`src/rtl/scan_chain_ctrl_pkg.sv`:
```
// ============================================================================
// scan_chain_ctrl_pkg : shared types and sizing helpers for the scan driver
// Revision: 1.0
// ============================================================================
`default_nettype none

package scan_chain_ctrl_pkg;

    typedef enum logic [1:0] {
        IDLE    = 2'd0,
        SHIFT   = 2'd1,
        CAPTURE = 2'd2,
        FLUSH   = 2'd3
    } state_t;

    // Bits needed to hold any value 0..n.
    function automatic int cnt_width(input int n);
        return (n < 1) ? 1 : $clog2(n + 1);
    endfunction

endpackage

`default_nettype wire

```
`src/rtl/scan_resp_cmp.sv`:
```
// ============================================================================
// scan_resp_cmp : serial response comparator for one unloading pattern
// Revision: 1.0
// ============================================================================
`default_nettype none

module scan_resp_cmp
    import scan_chain_ctrl_pkg::*;
#(
    parameter int CHAIN_LEN = 3,
    parameter int ERR_W     = 3
) (
    input  logic                 CK,
    input  logic                 RN,
    input  logic                 clr,
    input  logic                 load,
    input  logic                 shift,
    input  logic [CHAIN_LEN-1:0] exp_bits,
    input  logic [CHAIN_LEN-1:0] mask_bits,
    input  logic [ERR_W-1:0]     po_err,
    input  logic                 scan_out,
    output logic                 fin,
    output logic [ERR_W-1:0]     fin_err,
    output logic                 fin_fail
);

    localparam int            IW     = cnt_width(CHAIN_LEN);
    localparam logic [IW-1:0] I_LAST = IW'(CHAIN_LEN - 1);

    logic [CHAIN_LEN-1:0] prev_exp;
    logic [CHAIN_LEN-1:0] prev_mask;
    logic [IW-1:0]        idx;
    logic [ERR_W-1:0]     acc;
    logic                 pending;
    logic                 bit_mis;

    // The MSB of prev_exp always lines up with the flop now on scan_out.
    assign bit_mis  = pending & shift & prev_mask[CHAIN_LEN-1]
                    & (scan_out ^ prev_exp[CHAIN_LEN-1]);
    assign fin      = pending & shift & (idx == I_LAST);
    assign fin_err  = acc + ERR_W'(bit_mis);
    assign fin_fail = (fin_err != '0);

    always_ff @(posedge CK or negedge RN) begin
        if (!RN) begin
            prev_exp  <= '0;
            prev_mask <= '0;
            idx       <= '0;
            acc       <= '0;
            pending   <= 1'b0;
        end else if (load) begin
            prev_exp  <= exp_bits;
            prev_mask <= mask_bits;
            idx       <= '0;
            acc       <= po_err;
            pending   <= 1'b1;
        end else if (clr) begin
            pending   <= 1'b0;
        end else if (shift && pending) begin
            prev_exp  <= prev_exp << 1;
            prev_mask <= prev_mask << 1;
            idx       <= idx + IW'(1);
            acc       <= fin_err;
            if (fin) begin
                pending <= 1'b0;
            end
        end
    end

endmodule

`default_nettype wire

```
`src/rtl/scan_chain_ctrl.sv`:
```
// ============================================================================
// scan_chain_ctrl : load / capture / unload driver for one mux-D scan chain
// Revision: 1.0
// ============================================================================
`default_nettype none

module scan_chain_ctrl
    import scan_chain_ctrl_pkg::*;
#(
    parameter int CHAIN_LEN = 3,
    parameter int NUM_PI    = 4,
    parameter int NUM_PO    = 1,
    parameter int CNT_W     = 16
) (
    input  logic                 CK,
    input  logic                 RN,
    input  logic                 pat_valid,
    output logic                 pat_ready,
    input  logic [CHAIN_LEN-1:0] pat_si,
    input  logic [NUM_PI-1:0]    pat_pi,
    input  logic [CHAIN_LEN-1:0] pat_exp,
    input  logic [CHAIN_LEN-1:0] pat_mask,
    input  logic [NUM_PO-1:0]    pat_po_exp,
    input  logic [NUM_PO-1:0]    pat_po_mask,
    output logic                 scan_en,
    output logic                 scan_in,
    output logic [NUM_PI-1:0]    pi_out,
    input  logic                 scan_out,
    input  logic [NUM_PO-1:0]    po_in,
    output logic                 res_valid,
    output logic                 res_fail,
    output logic [CNT_W-1:0]     fail_count,
    output logic                 busy
);

    localparam int             KW      = cnt_width(CHAIN_LEN);
    localparam int             ERR_W   = cnt_width(CHAIN_LEN + NUM_PO);
    localparam int             SUM_W   = ((CNT_W > ERR_W) ? CNT_W : ERR_W) + 1;
    localparam logic [KW-1:0]  K_LAST  = KW'(CHAIN_LEN - 1);
    localparam logic [SUM_W-1:0] CNT_MAX = SUM_W'({CNT_W{1'b1}});

    state_t               state;
    logic [KW-1:0]        k;
    logic [CHAIN_LEN-1:0] sreg;
    logic [NUM_PI-1:0]    cur_pi;
    logic [CHAIN_LEN-1:0] cur_exp;
    logic [CHAIN_LEN-1:0] cur_mask;
    logic [NUM_PO-1:0]    cur_po_exp;
    logic [NUM_PO-1:0]    cur_po_mask;

    logic                 accept;
    logic                 shift_cyc;
    logic                 cmp_load;
    logic                 cmp_clr;
    logic [ERR_W-1:0]     po_err;
    logic                 cmp_fin;
    logic [ERR_W-1:0]     cmp_err;
    logic                 cmp_fail;
    logic [SUM_W-1:0]     cnt_sum;
    logic [CNT_W-1:0]     cnt_next;

    // pat_ready is only ever high in IDLE and CAPTURE, so this is the transfer.
    assign accept    = pat_valid & pat_ready;
    assign shift_cyc = (state == SHIFT) || (state == FLUSH);
    assign cmp_load  = (state == CAPTURE);
    assign cmp_clr   = accept && (state == IDLE);

    always_comb begin
        po_err = '0;
        for (int j = 0; j < NUM_PO; j++) begin
            po_err = po_err + ERR_W'(cur_po_mask[j] & (po_in[j] ^ cur_po_exp[j]));
        end
    end

    assign cnt_sum  = SUM_W'(fail_count) + SUM_W'(cmp_err);
    assign cnt_next = (cnt_sum > CNT_MAX) ? {CNT_W{1'b1}} : cnt_sum[CNT_W-1:0];

    scan_resp_cmp #(
        .CHAIN_LEN (CHAIN_LEN),
        .ERR_W     (ERR_W)
    ) u_cmp (
        .CK        (CK),
        .RN        (RN),
        .clr       (cmp_clr),
        .load      (cmp_load),
        .shift     (shift_cyc),
        .exp_bits  (cur_exp),
        .mask_bits (cur_mask),
        .po_err    (po_err),
        .scan_out  (scan_out),
        .fin       (cmp_fin),
        .fin_err   (cmp_err),
        .fin_fail  (cmp_fail)
    );

    always_ff @(posedge CK or negedge RN) begin
        if (!RN) begin
            state       <= IDLE;
            k           <= '0;
            sreg        <= '0;
            cur_pi      <= '0;
            cur_exp     <= '0;
            cur_mask    <= '0;
            cur_po_exp  <= '0;
            cur_po_mask <= '0;
            pat_ready   <= 1'b0;
            scan_en     <= 1'b0;
            scan_in     <= 1'b0;
            pi_out      <= '0;
            res_valid   <= 1'b0;
            res_fail    <= 1'b0;
            fail_count  <= '0;
            busy        <= 1'b0;
        end else begin
            res_valid <= cmp_fin;
            if (cmp_fin) begin
                res_fail   <= cmp_fail;
                fail_count <= cnt_next;
            end

            // A new pattern can be taken from IDLE or straight out of CAPTURE.
            if (accept) begin
                cur_pi      <= pat_pi;
                cur_exp     <= pat_exp;
                cur_mask    <= pat_mask;
                cur_po_exp  <= pat_po_exp;
                cur_po_mask <= pat_po_mask;
                sreg        <= pat_si << 1;
            end

            case (state)
                IDLE: begin
                    pat_ready <= 1'b1;
                    scan_en   <= 1'b0;
                    scan_in   <= 1'b0;
                    if (accept) begin
                        state     <= SHIFT;
                        k         <= '0;
                        scan_en   <= 1'b1;
                        scan_in   <= pat_si[CHAIN_LEN-1];
                        pat_ready <= 1'b0;
                        busy      <= 1'b1;
                    end
                end
                SHIFT, FLUSH: begin
                    if (k == K_LAST) begin
                        scan_en   <= 1'b0;
                        scan_in   <= 1'b0;
                        pat_ready <= 1'b1;
                        if (state == SHIFT) begin
                            state  <= CAPTURE;
                            pi_out <= cur_pi;
                        end else begin
                            state <= IDLE;
                            busy  <= 1'b0;
                        end
                    end else begin
                        k       <= k + KW'(1);
                        scan_in <= (state == SHIFT) ? sreg[CHAIN_LEN-1] : 1'b0;
                        if (state == SHIFT) begin
                            sreg <= sreg << 1;
                        end
                    end
                end
                CAPTURE: begin
                    pat_ready <= 1'b0;
                    scan_en   <= 1'b1;
                    k         <= '0;
                    if (accept) begin
                        state   <= SHIFT;
                        scan_in <= pat_si[CHAIN_LEN-1];
                    end else begin
                        state   <= FLUSH;
                        scan_in <= 1'b0;
                    end
                end
                default: begin
                    state <= IDLE;
                end
            endcase
        end
    end

endmodule

`default_nettype wire

```
`config.mk`:
```
export PLATFORM = asap7
export DESIGN_NAME = scan_chain_ctrl
export DESIGN_NICKNAME = d
export VERILOG_FILES = /design/src/rtl/scan_chain_ctrl_pkg.sv /design/src/rtl/scan_resp_cmp.sv /design/src/rtl/scan_chain_ctrl.sv
export SDC_FILE = /design/constraint.sdc
export NUM_CORES = 1
export LEC_CHECK = 0
export BUFFER_PORTS_ARGS = -buffer_cell BUFx4_ASAP7_75t_R
export CORE_MARGIN = 1
export CORE_UTILIZATION = 62
export CORNER = BC
export DETAILED_ROUTE_END_ITERATION = 16
export GPL_ROUTABILITY_DRIVEN = 0
export GPL_TIMING_DRIVEN = 0
export MAX_ROUTING_LAYER = M5
export PLACE_DENSITY = 0.95
export SLEW_MARGIN = 20
export SYNTH_ARGS = -nofsm -noshare
export SYNTH_HDL_FRONTEND = slang
export SYNTH_SLANG_ARGS = --single-unit
```
`constraint.sdc`:
```
# times in ps, capacitances in fF
create_clock -name CK -period 560 [get_ports CK]
set_clock_uncertainty 15 [all_clocks]
set_input_delay 112 -clock CK [delete_from_list [all_inputs] [get_ports CK]]
set_output_delay 112 -clock CK [all_outputs]
set_load 5 [all_outputs]
```
; Word-level counts from Yosys, hierarchy flattened
; Cells that the tools add are included.
[word_totals]
register_bits = 57
[op_classes]
n_bitwise = 8
muxes = 43
eq_ne = 10
add_sub_neg = 4
reduce_logical = 17
n_lt_le_gt_ge = 1
[ops]
columns = operator, count
row1 = $mux W3, 13
row2 = $mux W2, 9
row3 = $add A16 B3 Y17, 1
row4 = $gt A17 B16 Y1 const B, 1
row5 = $mux W16, 1
row6 = $mux W1, 14
row7 = $pmux W2 S3, 2
row8 = $ne A2 B2 Y1 const B, 5
row9 = $reduce_bool A3 Y1, 3
row10 = $eq A2 B2 Y1 const B, 4
row11 = $reduce_and A2 Y1, 4
row12 = $and A1 B1 Y1, 6
row13 = $pmux W1 S3, 2
row14 = $add A2 B1 Y2 const B, 2
row15 = $pmux W1 S2, 2
row16 = $reduce_and A4 Y1, 1
row17 = $reduce_bool A2 Y1, 2
row18 = $reduce_or A2 Y1, 2
row19 = $add A3 B1 Y3, 1
row20 = $reduce_and A3 Y1, 1
row21 = $eq A2 B1 Y1 const B, 1
row22 = $logic_and A1 B1 Y1, 2
row23 = $logic_not A2 Y1, 1
row24 = $xor A1 B1 Y1, 2
row25 = $logic_or A1 B1 Y1, 1

; Logic depth before layout (Yosys ltp)
; Gate-level depths: netlist of run 1.
[logic_depth]
word_depth = 9
ltp_mapped = 12
ltp_nobuf = 11

; Modules after synthesis
; From an unflattened synthesis of run 1, not the netlist that was laid out.
[hier_totals]
cells_unflattened = 312
area_unflattened_um2 = 44.294
[modules_own_cells]
columns = mod, instances, area_each_um2, seq_area_each_um2, cells_each
row1 = scan_chain_ctrl, 1, 33.403, 17.059, 238
row2 = scan_resp_cmp, 1, 10.891, 4.549, 74

; Least setup slack after synthesis of run 1
; No wires, ideal clock.
[synth_timing]
kind = input -> register
startpoint = input port scan_out
endpoint = register fail_count[13]
required_ps = 530.4
t_arrival_ps = 394.8
path_slack_ps = 135.6
cell_stages = 11
path_cell_list = XOR2x2 > OR3x1 > XNOR2x2 > OR2x2 > FAx1 > FAx1 > OR2x2 > OR5x1 > OR5x1 > XNOR2x1 > OR2x2
[synth_via]
elab_chain_cells = 6
[synth_rtl]
columns = item, line
row1 = from (decl), scan_chain_ctrl.sv:28  ; input logic scan_out,
row2 = $xor A1 B1 Y1 (*), scan_resp_cmp.sv:39  ; & (scan_out ^ prev_exp[CHAIN_LEN-1]);
row3 = $and A1 B1 Y1 (*), scan_resp_cmp.sv:39
row4 = $add A3 B1 Y3 (*), scan_resp_cmp.sv:41  ; assign fin_err = acc + ERR_W'(bit_mis);
row5 = $add A16 B3 Y17 (*), scan_chain_ctrl.sv:75  ; assign cnt_sum = SUM_W'(fail_count) + SUM_W'(cmp_err);
row6 = $gt A17 B16 Y1, scan_chain_ctrl.sv:76  ; assign cnt_next = (cnt_sum > CNT_MAX) ? {CNT_W{1'b1}} : cnt_sum[CNT_W-1:0];
row7 = $mux W16 (*), scan_chain_ctrl.sv:76
row8 = to (signal assigned), scan_chain_ctrl.sv:118  ; fail_count <= cnt_next;
row9 = to (decl), scan_chain_ctrl.sv:32  ; output logic [CNT_W-1:0] fail_count,
; Every way passes the cells marked *; elsewhere a longest branch is shown, timed or not.
; A chain may end at the register's enable or synchronous reset.

; Final worst setup path of run 1
; Same ends and word-level chain as after synthesis.

==> flow_results.org, run 1 <==
** Finish
- Relative to the synthesized area, the layout overhead comes to 24.2%.
- Net total in the final layout :: approximately 430
- ANT cells :: 0
- Fin area :: roughly 53 um^2
- Share of final-layout standard cells stronger than drive strength 1 :: 0.287

** Place
- Area after DPL :: 51.8 um^2
- Placed wire-length estimate :: ~590 um
- Number of port buffers :: 45

** Global route
- GRT Residual Overflow :: 0
- In the global route stage, overall resource usage came out at 0.124.
- Vias in the first global route :: between 2000 and 3000
- Entering global routing, the biggest net connects 58 pins.
- First-pass GRT wire length :: 1330 um

** Die
- The floorplan step defined a core boundary enclosing ~67 um^2.
- Vert. Die Dim :: a little over 10 um
- Die area :: 107 um^2
- Row cnt :: 30
- Pin placement for this block handled 46 I/O pins.
- Die X :: between 10 and 15 um
- For this configuration, the core starts out at a cell density of 0.642.

** Clock network
- Post-CTS setup buffer count :: 0
- In this run, CTS created clock tree buffers numbering 9.
- Clock root buffer :: BUFx2_ASAP7_75t_R
- Counting along the longest clock path gives a buffer depth of 2.
- Depth of the CTS H-tree :: 3
- Clock-pin slew reported for the worst setup and hold paths after clock tree synthesis :: 21 ps
- The clock reaches the later pin of the worst-skew pair after 45 ps.
- Post-CTS resize count :: 0
- TritonCTS built the clock tree.
- Number of sinks driven by the clock tree :: 57
- Cts-stage hold buffer count :: 0

** Timing
- Setup repair after global routing left no endpoint under its margin.
- The total count of hold-check failures in the final report came to 0.
- The number of pins exceeding their max-slew limit in the final report was 0.
- In this run the tightest slew margin relative to its limit is 0.675.
- Across all hold checks on the routed design, the worst slack comes to 24.0 ps.
- In the finished design, the share of the clock period the worst path needs comes to 0.738.
- Setup TNS :: 0 ps
- Count of endpoints failing setup in the final report :: 0
- For the pin with the worst max-slew slack, the measured transition is around 100 ps.
- Shortest period the worst path allows :: between 400 and 500 ps
- For this run, the top clock speed supported by timing is between 2 and 2.5 GHz.

** Drt
- DRC violation total after the first TritonRoute iteration :: 58
- Vias after detailed routing :: 3002
- Mean routed wirelength per cell :: 1.68 um
- Using the TritonRoute via totals, the vias-per-cell ratio works out to between 6 and 7.
- Total iterations of the first detailed-routing run :: 4
- For this block, the routed nets add up to a little under 800 um of wire.
- For this run, design rule violations remaining after detail routing come to 0.
- The detail route stage leaves a number of antenna-violating nets equal to 0.

** Worst setup path
- Most frequent cell on the critical path :: OR2x2_ASAP7_75t_R
- Data required, critical path :: between 500 and 600 ps
- Path depth of the worst reg2reg path :: 12
- The worst setup path is launched from an input pin.
- Data arrives at the worst endpoint at 429 ps.
- Critical path type :: in -> reg
- CP max stage cell :: FAx1_ASAP7_75t_R
- In this design, the stage delay of the slowest critical-path cell is 42 ps.
- In this run the worst path has a maximum fanout of 5.
- In this run the number of cells on the critical path is 12.
- WP buf/inv :: 1
- Critical-path cell list :: BUFx4, XOR2x2, OR3x1, XNOR2x2, OR2x2, FAx1, FAx1, OR2x2, OR5x1, OR5x1, XNOR2x1, OR2x2
- Critical path's top delay family :: simple AND/OR/NAND/NOR gates
- STA classifies the critical path endpoint as a flop.

** Power and ir drop
- Power density over the cells :: 15200 nW/um^2
- The worst-case IR drop observed on VDD is between 3 and 4 mV.
- For this design the static power due to leakage is between 0.02 and 0.03 uW.

** Synth
- A synthesized cell averages approximately 0.15 um^2.
- Synth cell count leaders :: 57 x DFFASRHQNx1_ASAP7_75t_R, 42 x INVx1_ASAP7_75t_R, 24 x AO21x1_ASAP7_75t_R
- Proportion of register bits with asynchronous set or reset after synthesis :: 1.00
- Top-area cell type share of the netlist area :: 0.503
- Number of synthesized register bits :: 57
- Counting distinct cell types in the post-synthesis netlist gives 33.
- The cell count after synthesis came out at 292.
- Yosys Warn Count :: 1
- In the post-synthesis netlist, the cell with the most instances is DFFASRHQNx1_ASAP7_75t_R.
- Synth Flop Type :: DFFASRHQNx1_ASAP7_75t_R
- Combined area of all synthesized cells :: roughly 43 um^2
- Of the synthesized area, sequential elements account for 0.503.
- Synth top area cells :: DFFASRHQNx1_ASAP7_75t_R 50%, AO21x1_ASAP7_75t_R 4.9%, OAI21x1_ASAP7_75t_R 4.6%
- DFFASRHQNx1_ASAP7_75t_R takes more of the synthesized area than any other cell.

** Job
- The tool flagged a number of max-cap violations equal to 0.

** Min path
- Type of the tightest min-delay check :: reg -> reg
- Along the worst hold path, the cell count comes to 1.

** Outcome
- The run finished with clean final reports.
per-stage QoR:
stage	cells	total power (uW)	setup slack, ps	utilization
2_1_floorplan	348	613	136	-
3_3_place_gp	453	684	105	0.774
3_5_place_dp	453	694	104	0.774
4_1_cts	468	811	148	0.798
5_1_grt	468	836	144	0.798
6_report	468	811	147	0.798
registers in the layout (all words and copies together), names as in the netlist, 3 cells and up:
register / cells
u_cmp.prev_mask: 3
u_cmp.acc: 3
cur_pi: 4
cur_mask: 3
u_cmp.prev_exp: 3
cur_exp: 3
pi_out: 4
fail_count: 16
sreg: 3
area by class of cell:
class,count,area (um^2)
well taps,60,1.75
flip-flops and latches,57,21.6
inverters,43,1.90
clock buffers,14,1.55
clock inverters,1,0.0729
repair buffers,45,4.59
tie cells,57,2.49
plain buffers,10,0.758
multi-input cells,181,18.7
fillers,321,13.5
worst paths after layout:
| path | slack, ps | from | endpoint |
|---|---|---|---|
| max in group asynchronous | 434 | RN | u_cmp.prev_exp[0] |
| min in group asynchronous | 66 | RN | fail_count[13] |
| setup reg to reg | 150 | u_cmp.pending | fail_count[13] |
| hold reg to reg | 24 | fail_count[2] | fail_count[2] |
| setup / recovery | 147 | scan_out | fail_count[13] |
| hold / removal | 24 | fail_count[2] | fail_count[2] |
kinds of logic (layout without fill, tap and decap cells):
| kind of cell | count (synthesis) | in the layout | synth area share |
|---|---|---|---|
| simple gates | 96 | 96 | 0.203 |
| compound gates | 76 | 76 | 0.196 |
| flops | 57 | 57 | 0.503 |
| fa+ha+maj | 2 | 2 | 0.00950 |
| buf+inv | 53 | 113 | 0.0617 |
| other cells | 1 | 57 | 0.00102 |
| xor+xnor | 7 | 7 | 0.0265 |
routing by layer:
metal / routed length [um] / track usage / vias up
M1: - / - / 1139
M2: 270 / 0.197 / 1646
M3: 426 / 0.208 / 184
M4: 67 / 0.0303 / 33
M5: 22 / 0.0284 / 0
M6: 0 / - / 0
M7: 0 / - / -
layout by cell type (no fill, tap or decap), drive strengths merged, types with 2 or more instances in the layout:
cell       synthesis  final
FA                 2      2
OAI21             17     17
NOR2              18     18
AND3               9      9
INV               43     44
BUF               10     69
AOI22              2      2
AOI21              4      4
XOR2               2      2
NAND2             20     20
OA211              3      3
OA21              15     15
TIEHI              1     57
AO21              24     24
DFFASRHQN         57     57
OR4                6      6
OR5                4      4
AO221              4      4
OR2               14     14
AND2               5      5
XNOR2              5      5
OA31               2      2
AO22               2      2
OR3               17     17
report_power, final:
part | switching (uW) | total (uW) | internal [uW] | leakage [uW]
registers | 59.2 | 293 | 234 | 0.00661
clock network | 54.8 | 119 | 64.2 | 0.00124
logic | 219 | 399 | 180 | 0.0182
Power figures use the tool's default switching activity.
==> inputs of run 2 (changes only) <==
--- a/config.mk
+++ b/config.mk
@@ -5,15 +5,16 @@
 export SDC_FILE = /design/constraint.sdc
 export NUM_CORES = 1
 export LEC_CHECK = 0
+export ABC_AREA = 1
 export BUFFER_PORTS_ARGS = -buffer_cell BUFx4_ASAP7_75t_R
 export CORE_MARGIN = 1
-export CORE_UTILIZATION = 62
+export CORE_UTILIZATION = 52
 export CORNER = BC
 export DETAILED_ROUTE_END_ITERATION = 16
 export GPL_ROUTABILITY_DRIVEN = 0
 export GPL_TIMING_DRIVEN = 0
 export MAX_ROUTING_LAYER = M5
-export PLACE_DENSITY = 0.95
+export PLACE_DENSITY = 0.86
 export SLEW_MARGIN = 20
 export SYNTH_ARGS = -nofsm -noshare
 export SYNTH_HDL_FRONTEND = slang
==> constraint.sdc (replaced) <==
# times in ps, capacitances in fF
create_clock -name CK -period 370 [get_ports CK]
set_clock_uncertainty 15 [all_clocks]
set_input_delay 74 -clock CK [delete_from_list [all_inputs] [get_ports CK]]
set_output_delay 74 -clock CK [all_outputs]
set_load 5 [all_outputs]
==> flow_results.org, run 2 <==
** Worst setup path
- The terminus of the critical flop-to-flop path is fail_count[13] (unchanged).
- Launch point of the worst path :: state[0] (was scan_out)
- The sort of element at the start of the critical path is a flop (was input pin).
- The register-to-register setup slack is 11 ps (was 150 ps).
- Setup crit end :: fail_count[13] (unchanged)
- The endpoint kind of the worst setup timing path is a flop (unchanged).
- The launch point of the worst reg-to-reg path is state[0] (was u_cmp.pending).
- The class of the most critical setup path is reg -> reg (was in -> reg).
- Critical path peak fanout :: 9 (was 5)
- The data required time of the worst path was 388 ps (was 575 ps).
- Arrival time reported for the critical path endpoint :: 376 ps (was 429 ps)
- Path depth of the worst reg2reg path :: 14 (was 12)

** Synth
- The number of synthesis warnings is 1 (unchanged).
- The compound-cell area share of the yosys netlist came to 0.141 (was 0.196).
- Dominant combinational cell family by area after synthesis :: simple AND/OR/NAND/NOR gates (unchanged)
- The cell taking the most area after synthesis was DFFASRHQNx1_ASAP7_75t_R (unchanged).
- Synth Flop Type :: DFFASRHQNx1_ASAP7_75t_R (unchanged)
- Synth cell count leaders :: 70 x INVx1_ASAP7_75t_R, 57 x DFFASRHQNx1_ASAP7_75t_R, 33 x AO21x1_ASAP7_75t_R (was 57 x DFFASRHQNx1_ASAP7_75t_R, 42 x INVx1_ASAP7_75t_R, 24 x AO21x1_ASAP7_75t_R)
- Proportion of register bits with asynchronous set or reset after synthesis :: 1.00 (unchanged)
- Mean instance size in the synthesized netlist :: 0.143 um^2 (was 0.147 um^2)
- The netlist area before placement came to 43.6 um^2 (was 43.0 um^2).
- The post-synthesis share of cell area spent on and, or, nand and nor gates came to 0.223 (was 0.203).
- The dominant cell by count in the synthesized netlist was INVx1_ASAP7_75t_R (was DFFASRHQNx1_ASAP7_75t_R).
- XOR/XNOR share of the synthesized area :: 0.0478 (was 0.0265)
- Sequential fraction of the synthesis area :: 0.495 (was 0.503)
- The area share of fa/ha/maj cells after synthesis came to 0.00936 (was 0.00950).
- Yosys cell types :: 31 (was 33)
- Synth top area cells: DFFASRHQNx1_ASAP7_75t_R 50%, INVx1_ASAP7_75t_R 7.0%, AO21x1_ASAP7_75t_R 6.6% (was DFFASRHQNx1_ASAP7_75t_R 50%, AO21x1_ASAP7_75t_R 4.9%, OAI21x1_ASAP7_75t_R 4.6%).
- The flip-flop and latch count after synthesis is 57 (unchanged).
- Post-Syn Instances :: 305 (was 292)
- Top-area cell type share of the netlist area :: 0.495 (was 0.503)

** Timing
- Slew of the pin with the lowest slew margin :: 149 ps (was 104 ps)
- Of the available clock period, the critical path in the final layout requires 0.969.
- The worst path in the final design needs a cycle of between 300 and 400 ps, including I/O delays and setup.
- Highest clock rate :: 2.79 GHz
- Final slew viol count :: 0 (unchanged)
- The worst hold slack after final layout was 16.1 ps (was 24.0 ps).
- Worst-case headroom to the max-slew limit :: 0.535 (was 0.675)
- Count of final hold-check violations :: 0 (unchanged)
- The number of endpoints failing setup at the final stage was 0 (unchanged).
- Unrepaired setup endpoints after global routing :: false (unchanged)

** Power and ir drop
- Leakage dissipation :: 0.0270 uW (was 0.0260 uW)
- The power per cell area was 19500 nW/um^2 (was 15200 nW/um^2).
- Maximum resistive drop on vdd :: 5.93 mV (was 3.17 mV)

** Place
- Number of cells in the design after placement :: 471 (was 453)
- Placed wire-length estimate :: 549 um (was 592 um)
- The count of input and output buffers is 44 (was 45).

** Clock network
- Clock-pin slew reported for the worst setup and hold paths after clock tree synthesis :: 24 ps (was 21 ps)
- Number of buffers inserted during clock tree synthesis :: 9 (unchanged)
- Depth of the CTS H-tree :: 3 (unchanged)
- The post-CTS setup-driven buffer insertion count was 0 (unchanged).
- The number of instances resized during post-cts repair is 0 (unchanged).
- The CTS tree was done (unchanged).
- The clock network latency to the later pin of the worst-skew pair was 45 ps (about the same).
- The maximum buffer depth of the clock tree was 2 (unchanged).
- The count of hold buffers inserted by post-cts repair is 0 (unchanged).
- Number of sinks driven by the clock tree :: 57 (unchanged)
- Clock root buffer :: BUFx2_ASAP7_75t_R (unchanged)

** Drt
- Vias after detailed routing :: 2871 (was 3002)
- Post-DRT Antenna Nets :: 0 (unchanged)
- M2 WL :: 256 um (was 270 um)
- Number of vias per cell after detailed routing :: 5.90 (was 6.41)
- The total length of routed M3 wires is 374 um (was 426 um).
- Post-detailed-route DRC marker count :: 0 (unchanged)
- The M4 wirelength from detailed routing was 61 um (was 67 um).
- Total iterations of the first detailed-routing run :: 2 (was 4)
- The number of DRC markers after the initial detailed-route iteration was 37 (was 58).
- The post-detailed-routing wire length was 714 um (was 787 um).
- Mean routed wirelength per cell :: 1.47 um (was 1.68 um)

** Finish
- Area Overhead vs Synth :: 23.5% (was 24.2%)
- The library cell used most frequently in the layout, excluding fill and tap cells, is INVx1_ASAP7_75t_R.
- ANT cells :: 0 (unchanged)
- The share of the core filled with cells is 0.663 (was 0.798).
- Most frequent cells in the layout: 70 x INVx1_ASAP7_75t_R, 57 x DFFASRHQNx1_ASAP7_75t_R, 57 x TIEHIx1_ASAP7_75t_R, 44 x BUFx4_ASAP7_75t_R, 33 x AO21x1_ASAP7_75t_R (was 57 x DFFASRHQNx1_ASAP7_75t_R, 57 x TIEHIx1_ASAP7_75t_R, 45 x BUFx4_ASAP7_75t_R, 42 x INVx1_ASAP7_75t_R, 24 x AO21x1_ASAP7_75t_R).
- The share of final-layout standard cells stronger than drive strength 1 is 0.242 (was 0.287).
- The number of nets in the finished design was 438 (was 426).
- The register with the most flip-flops is fail_count (unchanged).
- Biggest registers after layout :: fail_count (16), cur_pi (4), pi_out (4) (unchanged)
- The number of standard cells in the layout, taps in and fillers out came to 487 (was 468).
- The flip-flop count of the largest register after layout came to 16 (unchanged).

** Die
- The count of boundary I/O pins came to 46 (unchanged).
- The area of the core is 81.3 um^2 (was 66.9 um^2).
- The chip height is 11.2 um (was 10.3 um).
- The standard-cell row count was 33 (was 30).
- Die X :: 11.2 um (was 10.3 um)
- The full die area is 125 um^2 (was 107 um^2).
- The starting utilization of the core area was 0.537 (was 0.642).

** Global route
- The total overflow reported by the global router was 0 (unchanged).
- First-pass GRT wire length :: 1190 um (was 1330 um)
- All-Layer GR Usage :: 0.0976 (was 0.124)
- The via count of the first global-routing pass came to 2785 (was 2910).
- The largest net degree at the start of global routing came to 58 (unchanged).

** Outcome
- Status: finished clean (unchanged).

** Min path
- Type of the tightest min-delay check :: in -> async (was reg -> reg)

** Job
- Max-cap violation count :: 0 (unchanged)
==> run 2: changes by cell type in the layout (fill, tap and decap cells not counted), sizes merged, moves of 13 or more <==
cell | before | now
INV | 44 | 77
OR3 | 17 | 0
AND3 | 9 | 25
OR2 | 14 | 0
NOR2 | 18 | 31
==> run 2: per-stage QoR <==
step	total power (uW)	setup slack, ps	TNS, ps	cell area [um^2]
3_3_place_gp	890	-11.3	-11.3	52.5
5_1_grt	1080	0.142	0	53.9
4_1_cts	1050	11.3	0	53.9
2_1_floorplan	801	18.1	0	46.1
3_5_place_dp	899	-13.2	-13.2	52.5
6_report	1050	11.4	0	53.9
==> run 2: worst min-delay path by stage <==
stage / start / end / slack (ps) / depth (start not counted)
global placement: fail_count[7] / fail_count[7] / 24 / 1
detailed placement: fail_count[7] / fail_count[7] / 24 / 1
finish: RN / cur_mask[2] / 16 / 1
global route: pat_po_mask / cur_po_mask / 24 / 2
floorplan: fail_count[7] / fail_count[7] / 23 / 1
CTS: fail_count[7] / fail_count[7] / 25 / 1
==> run 2: cells by family (layout without fill, tap and decap cells) <==
group	after synthesis	after routing
flip-flops	57	57
other	1	57
adder cells (fa/ha/maj)	2	2
AO/OA/AOI/OAI	60	60
AND/OR/NAND/NOR	96	96
buffers and inverters	76	136
XOR/XNOR	13	13
==> run 2: report_power, final <==
| group | leakage, uW | internal, uW | switching (uW) |
|---|---|---|---|
| logic | 0.0196 | 219 | 285 |
| clock network | 0.000978 | 60.4 | 96.3 |
| registers | 0.00649 | 329 | 58.1 |
==> run 2: metal layers <==
metal	track usage	part of all wire	vias to the layer above
M5	0.0266	0.029	0
M2	0.155	0.36	1579
M1	-	-	1118
M3	0.159	0.52	149
M7	-	0	-
M6	-	0	0
M4	0.0263	0.085	25
==> run 2: layout make-up <==
type                       instances  area (um^2)
tie                               57         2.49
clock inverter                     6        0.496
tap                               66         1.92
buffer                             5        0.437
inverter                          71         3.15
timing repair buffer              44         4.49
fill                             412         27.4
multi-input combinational        171         18.4
clock buffer                      10        0.889
sequential                        57         21.6
==> run 2: critical path: stages, from the launching register on <==
cell,delay [ps]
DFFASRHQNx1_ASAP7_75t_R,46
BUFx6f_ASAP7_75t_R,18
NOR2x2_ASAP7_75t_R,16
NAND2x2_ASAP7_75t_R,16
NOR2x1_ASAP7_75t_R,10
XOR2x2_ASAP7_75t_R,28
NAND2x1_ASAP7_75t_R,9
FAx1_ASAP7_75t_R,32
FAx1_ASAP7_75t_R,22
INVx1_ASAP7_75t_R,17
AND3x1_ASAP7_75t_R,23
AND4x1_ASAP7_75t_R,30
AND4x1_ASAP7_75t_R,29
XOR2x2_ASAP7_75t_R,23
NAND2x1_ASAP7_75t_R,7
